<file path="src/rtl/cordic_vector.sv">
// cordic_vector: 14-iteration CORDIC vectoring unit producing atan2(y,x) and magnitude.
// Define CORDIC_VECTOR_GAIN_COMP_EN to scale the magnitude by 1/K; otherwise the raw gained x is output.
module cordic_vector (
  input  logic        i_clk,
  input  logic        i_rst_n,
  input  logic        i_start,
  input  logic [15:0] i_x,
  input  logic [15:0] i_y,
  output logic [15:0] o_angle,
  output logic [15:0] o_mag,
  output logic        o_busy,
  output logic        o_done
);
  typedef enum logic [2:0] {IDLE, PRE, ITER, POST, DONE} state_t;
  state_t state;
  logic signed [19:0] x, y, xs, ys, x_nx, y_nx;
  logic signed [15:0] z, z_nx, atan_i;
  logic signed [35:0] xe, mag_full;
  logic [15:0] mag_sat;
  logic [3:0] iter;
  logic zero, neg;
  always_comb begin
    case (iter)
      4'd0:    atan_i = 16'sd6434;
      4'd1:    atan_i = 16'sd3798;
      4'd2:    atan_i = 16'sd2007;
      4'd3:    atan_i = 16'sd1019;
      4'd4:    atan_i = 16'sd511;
      4'd5:    atan_i = 16'sd256;
      4'd6:    atan_i = 16'sd128;
      4'd7:    atan_i = 16'sd64;
      4'd8:    atan_i = 16'sd32;
      4'd9:    atan_i = 16'sd16;
      4'd10:   atan_i = 16'sd8;
      4'd11:   atan_i = 16'sd4;
      4'd12:   atan_i = 16'sd2;
      4'd13:   atan_i = 16'sd1;
      default: atan_i = 16'sd0;
    endcase
  end
  // d = +1 when y is negative: rotate toward the x axis
  assign neg  = y[19];
  assign xs   = x >>> iter;
  assign ys   = y >>> iter;
  assign x_nx = neg ? x - ys : x + ys;
  assign y_nx = neg ? y + xs : y - xs;
  assign z_nx = neg ? z - atan_i : z + atan_i;
  assign xe   = 36'(x);
`ifdef CORDIC_VECTOR_GAIN_COMP_EN
  assign mag_full = (xe * 36'sd9949 + 36'sd8192) >>> 14;
`else
  assign mag_full = xe;
`endif
  assign mag_sat = mag_full[35] ? 16'd0 : (|mag_full[34:16]) ? 16'hFFFF : mag_full[15:0];
  // z stays within about +/-1.1*pi in Q3.13, so 16 bits hold it exactly
  always_ff @(posedge i_clk or negedge i_rst_n)
    if (!i_rst_n) begin
      state   <= IDLE;
      x       <= '0;
      y       <= '0;
      z       <= '0;
      iter    <= '0;
      zero    <= 1'b0;
      o_angle <= '0;
      o_mag   <= '0;
      o_busy  <= 1'b0;
      o_done  <= 1'b0;
    end else
      case (state)
        IDLE: if (i_start) begin
          x      <= {{4{i_x[15]}}, i_x};
          y      <= {{4{i_y[15]}}, i_y};
          zero   <= ~|{i_x, i_y};
          o_busy <= 1'b1;
          state  <= PRE;
        end
        PRE: begin
          if (!x[19]) z <= '0;
          else if (!y[19]) begin
            x <= y;
            y <= -x;
            z <= 16'sh3244;
          end else begin
            x <= -y;
            y <= x;
            z <= 16'shCDBC;
          end
          iter  <= '0;
          state <= ITER;
        end
        ITER: begin
          x     <= x_nx;
          y     <= y_nx;
          z     <= z_nx;
          iter  <= iter + 4'd1;
          state <= (iter == 4'd13) ? POST : ITER;
        end
        POST: begin
          o_angle <= zero ? 16'd0 : z;
          o_mag   <= mag_sat;
          o_busy  <= 1'b0;
          o_done  <= 1'b1;
          state   <= DONE;
        end
        DONE: begin
          o_done <= 1'b0;
          state  <= IDLE;
        end
        default: state <= IDLE;
      endcase
endmodule

</file>
<file path="config.mk">
export PLATFORM = ihp-sg13g2
export DESIGN_NAME = cordic_vector
export DESIGN_NICKNAME = d
export VERILOG_FILES = /design/src/rtl/cordic_vector.sv
export SDC_FILE = /design/constraint.sdc
export NUM_CORES = 1
export LEC_CHECK = 0
export ABC_AREA = 0
export BUFFER_PORTS_ARGS = -buffer_cell sg13g2_buf_4
export CORE_ASPECT_RATIO = 0.5
export CORE_MARGIN = 20
export CORE_UTILIZATION = 50
export CTS_BUF_LIST = sg13g2_buf_8
export DETAILED_ROUTE_END_ITERATION = 10
export GPL_TIMING_DRIVEN = 0
export HOLD_SLACK_MARGIN = 0.1
export PLACE_DENSITY = 0.67
export SETUP_SLACK_MARGIN = 0.2
export SKIP_CTS_REPAIR_TIMING = 1
export SYNTH_ARGS = -nofsm -noshare
export SYNTH_HDL_FRONTEND = slang
export SYNTH_SLANG_ARGS = --single-unit
</file>
<file path="constraint.sdc">
create_clock -name i_clk -period 5.4 [get_ports i_clk]
set_clock_uncertainty 0.15 [all_clocks]
set_input_delay 1.08 -clock i_clk [delete_from_list [all_inputs] [get_ports i_clk]]
set_output_delay 1.08 -clock i_clk [all_outputs]
set_load 0.05 [all_outputs]
</file>
# == Yosys cells after proc, flatten, opt, wreduce, memory -nomap -nowiden ==
# Memory sizes are Yosys's and may differ from the RTL's.
# Index checks and enable logic that the tools add are counted.
# classes
shift,2
add_sub_neg,9
n_eq_ne,7
muxes,24
n_reduce_logical,12
# op_table
cell,n
2-to-1 mux 20 bit,8
case mux 20 bit (3 select lines),2
2-to-1 mux 16 bit,6
adder 20 bit,2
negation 20 bit,2
>>> shifter 20 x 4 -> 20 bit,2
subtractor 20 bit,2
case mux 16 bit (2 select lines),1
OR reduction 32 bit,1
adder 16 bit,1
subtractor 16 bit,1
case mux 3 bit (4 select lines),1
case mux 4 bit (2 select lines),1
"equality test 3 x 2 -> 1 bit, second input constant",2
AND reduction 2 bit,3
nonzero test 2 bit,3
"adder 4 x 1 -> 4 bit, second input constant",1
"equality test 4 bit, second input constant",1
"inequality test 2 bit, second input constant",2
case mux 1 bit (2 select lines),2
OR reduction 4 bit,1
"equality test 3 x 1 -> 1 bit, second input constant",1
"equality test 3 bit, second input constant",1
zero test 3 bit,1
other kinds (5),6
# word_totals
word_cells,66
register_bits,98
memories,1
rom_bits,208
out_inout_bits,34
# memory_table
name,words,word_bits,read_ports,rd_ports_with_merged_regs,write_ports,line_no,text
(name not given),16,13,1,0,0,23,case (iter)

# == Depth between registers and ports, before layout ==
# Gate-level depths: netlist of run 1.
# depth
word_depth,4
ltp_mapped,29
mapped_depth_nobuf,19

# == Worst setup path after synthesis of run 1 ==
# OpenSTA, ideal clock, no wires.
# synth_path
path_type,register -> register
startpoint,register iter[1]
endpoint,register x[18]
path_buffers,6
arrival_time_ps,3283
stages_incl_launch_ff,26
slack_ps,1839
synth_period_minus_slack_ps,3561
path_cell_list,dfrbpq_1 > buf_16 > mux4_1 > mux2_1 > buf_4 > or4_1 > a221oi_1 > buf_4 > nand4_1 > buf_4 > nor4_2 > nand4_1 > mux2_1 > a21oi_2 > and2_2 > or3_1 > o21ai_1 > buf_8 > nor3_2 > nor4_2 > and2_1 > buf_8 > a21oi_2 > xnor2_1 > a21o_1 > a22oi_1
# synth_via
elab_chain_cells,4
word_cells_on_any_way,5
# synth_rtl
item,line_no,text
start: declaration,20,logic [3:0] iter;
start signal: assignment,95,iter <= iter + 4'd1;
>>> shifter 20 x 4 -> 20 bit *,44,assign ys = y >>> iter;
adder 20 bit or subtractor 20 bit (tied branches),45,assign x_nx = neg ? x - ys : x + ys;
2-to-1 mux 20 bit *,45,
case mux 20 bit (3 select lines) *,69,case (state)
end signal: assignment,71,"x <= {{4{i_x[15]}}, i_x};"
end signal: assignment,80,x <= y;
end signal: assignment,84,x <= -y;
end: declaration,16,"logic signed [19:0] x, y, xs, ys, x_nx, y_nx;"
# Every way passes the cells marked *; elsewhere a longest branch is shown, timed or not.
# A chain may end at the register's enable or synchronous reset.

# == Final worst setup path of run 1 ==
# layout_path
startpoint,register y[19]
endpoint,register x[7]
# layout_via
elab_chain_cells,4
word_cells_on_any_way,7
# layout_rtl
item,line_no,text
start: declaration,16,
start signal: assignment,72,"y <= {{4{i_y[15]}}, i_y};"
start signal: assignment,81,y <= -x;
start signal: assignment,93,y <= y_nx;
>>> shifter 20 x 4 -> 20 bit,44,
adder 20 bit or subtractor 20 bit (tied branches),45,
2-to-1 mux 20 bit,45,
case mux 20 bit (3 select lines) *,69,
# Every way passes the cells marked *; elsewhere a longest branch is shown, timed or not. The select of a mux whose other input is x is not followed.

==> impl_metrics.toml, run 1 <==
[status]
status = "finished, violations left"
failed_checks = "max-fanout violations"

[sta]
final.hold.worst_slack_ns = 0.142
worst_margin_pin_slew_ns = 0.480
achievable-frequency_mhz = 196
drv_fanout = 1
final.setup.tns_ns = 0
setup-violations-final = 0
grt_setup_unrepaired = "true"
final_min_period_over_clock_period_pct = 94.7
fin_crit_ns = 5.11
final-max-slew-violation-count = 0
finalHoldViolations = 0
max-slew-margin-rel_pct = 80.8

[synthesis]
synthesized_net_count = 1740
synth.avg_cell_area_um2 = 13.2
post_synth_main_area_contributors = "dfrbpq_1, mux4_1, o21ai_1, xnor2_1, a21oi_1"
synth_top_area_share_pct = 21.3
syn_inst = 1705
synth_ff_type = "dfrbpq_1"
yosysWarnings = 1
yosys.area.top_type = "dfrbpq_1"
yosysSeqAreaShare_pct = 21.3
synth_common_cells = "o21ai_1, buf_1, nand2_1, a21oi_1, nor2_1"
seq_cells_post_synth = 98
post-synth-top-count-cell = "o21ai_1"
netlist_area_mm2 = 0.0225
number_of_distinct_library_cell_variants_in_the_gate_level_netlist_after_synthesis = 41

[clock_tree]
path_clk_slew_ns = 0.04
clk_path_buf_depth = 2
clock_tree_from_tritoncts = "built"
cts.root.buffer_cell = "buf_8"
clock_network_latency_to_the_later_pin_of_the_worst_skew_pair_ns = 0.26
clock_sink_count = 98
tritoncts.num_buffers = 17
cts_htree_levels = 4

[drt]
wirelength_mm = 75.2
total_via_count_in_the_routed_design = 14400
wire_per_inst_um = 38.6
antenna_left = 0
viasPerCell = 7.38
detail_route.drc_violations = 0
drt_pass1_iterations = 5
dr.first_iter.drc_count = 1523

[worst_setup_path]
setup.worst_path.end_class = "flop"
cp_data_required_time_ns = 5.33
crit_cells = 26
family_of_cells_with_the_greatest_summed_delay_on_the_critical_path = "buffers and inverters"
timing.critical_path.fanout_max = 8
critPathKind = "flop to flop"
cp_slowest_stage_delay_ns = 0.23
rrSetupSlack_ns = 0.29
cpMaxStageDelayCell = "buf_1"
reg2reg_from = "y[19]"
cp_startpoint_kind = "flop"
worst_r2r_endpoint = "x[7]"
r2r_cells = 26
critPathArrivalTime_ns = 5.04
timing.critical_path.buf_inv = 22

[layout]
final_layout_size_suffix_gt1_share_pct = 11.5
layout-area-overhead-vs-synth_pct = 11.4
nNetsFinal = 1973
insertedDiodeCount = 0

[die]
floorplan.core_area_mm2 = 0.0430
num_tap_cells = 0
chipHeight_um = 190
io-pin-count = 69
die_area_mm2 = 0.0646
starting_utilization_of_the_core_area_pct = 52.3
rows = 38
fp.dieW_um = 340

[placement]
place.detailed.hpwl_mm = 62.3
finalWeightedCongestion = 0.616
io_buffer_count = 68

[min_path]
hold_path.class = "flop to flop"
hold_end = "o_mag[12]"
hold_path.startpoint = "o_mag[12]"
hold-path-cell-count = 2

[grt]
initial_antenna_violation_count = 0
overflow = 0
first_global_vias = 13800
grt_start_max_net_pins = 17
grt_first_pass_wirelength_mm = 108
grt_use_total_pct = 14.9

[flow_run]
drv.max_cap_violation_count = 0
==> through the flow <==
stage	instance area (um2)	worst slack, ns	instances	util, %
finish	25100	0.287	1950	58.3
global route	25100	0.153	1950	58.3
CTS	25000	-0.360	1948	58.2
detailed placement	24500	-0.312	1917	57.1
global placement	23500	1.25	1773	54.6
floorplan	22500	1.84	1705	-
==> per-layer routing <==
metal | up-vias | global-route usage, % | routed length, um
Metal1 | 6595 | - | -
Metal2 | 6599 | 31.3 | 29900
Metal3 | 1046 | 26.3 | 35700
Metal4 | 147 | 1.23 | 6830
Metal5 | - | 1.32 | 2750
==> worst reg2reg max path, stage delays in order, from the launching register on <==
cell      delay, ns
dfrbpq_1       0.21
buf_4          0.11
buf_1          0.20
buf_2          0.15
buf_2          0.15
buf_2          0.12
buf_1          0.22
buf_1          0.20
buf_2          0.21
buf_2          0.19
buf_2          0.20
buf_1          0.19
buf_2          0.22
buf_1          0.16
buf_2          0.17
buf_1          0.13
buf_1          0.19
buf_1          0.16
buf_2          0.20
buf_1          0.19
buf_2          0.22
buf_1          0.23
buf_4          0.22
nand2_1        0.08
xnor2_1        0.14
a221oi_1       0.11
o21ai_1        0.20
==> state kept, by name (all words and copies together) (netlist names) <==
register,flops
x,20
y,20
o_angle,16
o_mag,16
z,16
iter,4
state,3
o_busy,1
o_done,1
zero,1
==> cell usage in the layout (no fill, tap or decap), drive strengths merged <==
master    n
mux4     48
nand2b   42
or3      12
or4       5
o21ai   194
nor3     70
a22oi    53
nor2b    24
and3      9
nor2    117
mux2     61
a221oi   45
nand3b   10
nand2   134
nor4     27
nand3    38
a21oi   126
xnor2    80
and2     44
a21o     79
inv      98
and4      7
nand4    22
dfrbpq   98
buf     460
or2      24
xor2     23
==> cells by family (layout without fill, tap and decap cells) <==
family                 count (synthesis)  count (layout)  share of synthesized area [%]
AND/OR/NAND/NOR                      585             585                           23.3
AO/OA/AOI/OAI                        497             497                           23.0
buffers and inverters                313             558                           12.7
multiplexers                         109             109                           13.1
XOR/XNOR                             103             103                           6.64
flip-flops                            98              98                           21.3
==> cell type report <==
class / count / area [um2]
Multi-Input combinational cell: 1294 / 14900
Clock buffer: 17 / 401
Inverter: 84 / 459
Sequential cell: 98 / 4800
Buffer: 229 / 2400
Timing Repair Buffer: 214 / 2080
Clock inverter: 14 / 76.2
Fill cell: 2442 / 18000
==> worst max-delay path by stage <==
stage	from	to	slack (ns)
final	y[19]	x[7]	0.29
after detailed placement	y[19]	x[7]	-0.31
after global routing	y[19]	x[7]	0.15
after global placement	y[19]	x[7]	1.25
after floorplan	iter[1]	x[18]	1.84
after CTS	y[19]	x[7]	-0.36
Power of run 1 is not shown: default switching activity piles up to over one toggle a cycle in this logic, so the estimate is an artifact.
==> run 2, diff against run 1 <==
--- a/config.mk
+++ b/config.mk
@@ -9,12 +9,13 @@
 export BUFFER_PORTS_ARGS = -buffer_cell sg13g2_buf_4
 export CORE_ASPECT_RATIO = 0.5
 export CORE_MARGIN = 20
-export CORE_UTILIZATION = 50
+export CORE_UTILIZATION = 65
 export CTS_BUF_LIST = sg13g2_buf_8
 export DETAILED_ROUTE_END_ITERATION = 10
 export GPL_TIMING_DRIVEN = 0
-export HOLD_SLACK_MARGIN = 0.1
-export PLACE_DENSITY = 0.67
+export HOLD_SLACK_MARGIN = 0.08
+export MAX_ROUTING_LAYER = Metal4
+export PLACE_DENSITY = 0.84
 export SETUP_SLACK_MARGIN = 0.2
 export SKIP_CTS_REPAIR_TIMING = 1
 export SYNTH_ARGS = -nofsm -noshare
==> impl_metrics.toml, run 2 (synthesis results as in run 1) <==
[status]
status = "finished, violations left"
failed_checks = "max-fanout violations"

[clock_tree]
tritoncts.num_buffers = 17
clock_tree_from_tritoncts = "built"
clock_sink_count = 98
cts.root.buffer_cell = "buf_8"
path_clk_slew_ns = 0.04
cts_htree_levels = 4
clk_path_buf_depth = 2
clock_network_latency_to_the_later_pin_of_the_worst_skew_pair_ns = 0.25

[worst_setup_path]
rrSetupSlack_ns = 0.07
critPathKind = "flop to flop"
worst_setup_path_endpoint = "x[7]"
cp_startpoint_kind = "flop"
cp_data_required_time_ns = 5.36
r2r_cells = 26
critPathLaunch = "y[19]"
timing.critical_path.fanout_max = 8
reg2reg_from = "y[19]"
setup.worst_path.end_class = "flop"
critPathArrivalTime_ns = 5.29
worst_r2r_endpoint = "x[7]"

[layout]
most-common-layout-cells = "buf_1, o21ai_1, nand2_1"
nNetsFinal = 1976
fillers = 1544
finish.instance_area_mm2 = 0.0251
insertedDiodeCount = 0
layout_top_registers = "x (20), y (20)"
layout-area-overhead-vs-synth_pct = 11.5
most_common_cell_after_layout_fill_and_taps_aside = "buf_1"
finish.utilization_pct = 74.3
final_layout_size_suffix_gt1_share_pct = 11.4
fin_cells = 1953

[die]
die_area_mm2 = 0.0520
starting_utilization_of_the_core_area_pct = 66.6
io-pin-count = 69
num_tap_cells = 0
floorplan.core_area_mm2 = 0.0338
chipHeight_um = 172
fp.dieW_um = 303
rows = 34

[drt]
drt_pass1_iterations = 8
wirelength_mm = 72.4
viasPerCell = 7.76
detail_route.drc_violations = 0
antenna_left = 0
wire_per_inst_um = 37.1
dr.first_iter.drc_count = 2002
total_via_count_in_the_routed_design = 15200

[grt]
first_global_vias = 13700
overflow = 0
grt_start_max_net_pins = 17
initial_antenna_violation_count = 0
grt_use_total_pct = 24.7
grt_first_pass_wirelength_mm = 104

[sta]
final_min_period_over_clock_period_pct = 98.8
worst_margin_pin_slew_ns = 0.485
setup-violations-final = 0
drv_fanout = 1
max-slew-margin-rel_pct = 80.7
fin_crit_ns = 5.33
achievable-frequency_mhz = 187
grt_setup_unrepaired = "true"
final.hold.worst_slack_ns = 0.140
final-max-slew-violation-count = 0
finalHoldViolations = 0

[placement]
detailed_place.area_mm2 = 0.0245
io_buffer_count = 68
place.detailed.hpwl_mm = 58.7
finalWeightedCongestion = 0.815
dp_cells = 1917

[flow_run]
drv.max_cap_violation_count = 0

[min_path]
hold_path.class = "flop to flop"
==> run 2: changes by cell type in the layout (fill, tap and decap cells not counted), sizes merged <==
cell,previous run,this run
buf,460,463
==> run 2: worst max-delay path: stages, from the launching register on <==
cell	delay (ns)
dfrbpq_1	0.22
buf_4	0.12
buf_1	0.20
buf_2	0.16
buf_2	0.18
buf_2	0.13
buf_1	0.22
buf_1	0.20
buf_2	0.21
buf_2	0.19
buf_2	0.21
buf_1	0.19
buf_2	0.22
buf_1	0.16
buf_1	0.22
buf_1	0.17
buf_1	0.21
buf_1	0.16
buf_2	0.19
buf_1	0.22
buf_2	0.24
buf_1	0.23
buf_4	0.23
nand2_1	0.08
xnor2_1	0.15
a221oi_1	0.19
o21ai_1	0.13
==> run 2: cell type report <==
cell class	count	area (um2)	area share, %
buffer	229	2400	9.56
clock buffer	17	401	1.60
clock inverter	14	76.2	0.304
inverter	84	459	1.83
multi-input combinational	1294	14900	59.2
sequential	98	4800	19.1
timing repair buffer	217	2110	8.41
==> run 2: stage by stage <==
step	setup slack (ns)	TNS, ns
global route	0.199	0
finish	0.0653	0
CTS	-0.198	-1.69
global placement	1.33	0
floorplan	1.84	0
detailed placement	-0.175	-1.36
==> run 2: routing by layer <==
layer   GRT usage, %  up-vias  wire length [um]
Metal1             -     6593                 -
Metal2          39.1     6801             26900
Metal3          31.3     1760             35500
Metal4          1.50        0              9990
Metal5             -        -                 0
==> run 2: worst min path at each step <==
stage                     cells past startpoint  startpoint         end  slack [ns]
after floorplan                               2       z[15]       z[15]        0.13
after global placement                        2    o_mag[7]    o_mag[7]        0.13
after detailed placement                      2    o_mag[9]    o_mag[9]        0.13
after CTS                                     2    o_mag[5]    o_mag[5]        0.14
after global routing                          2   o_mag[15]   o_mag[15]        0.16
final                                         2  o_angle[2]  o_angle[2]        0.14
Power of run 2 is left out for the same reason.
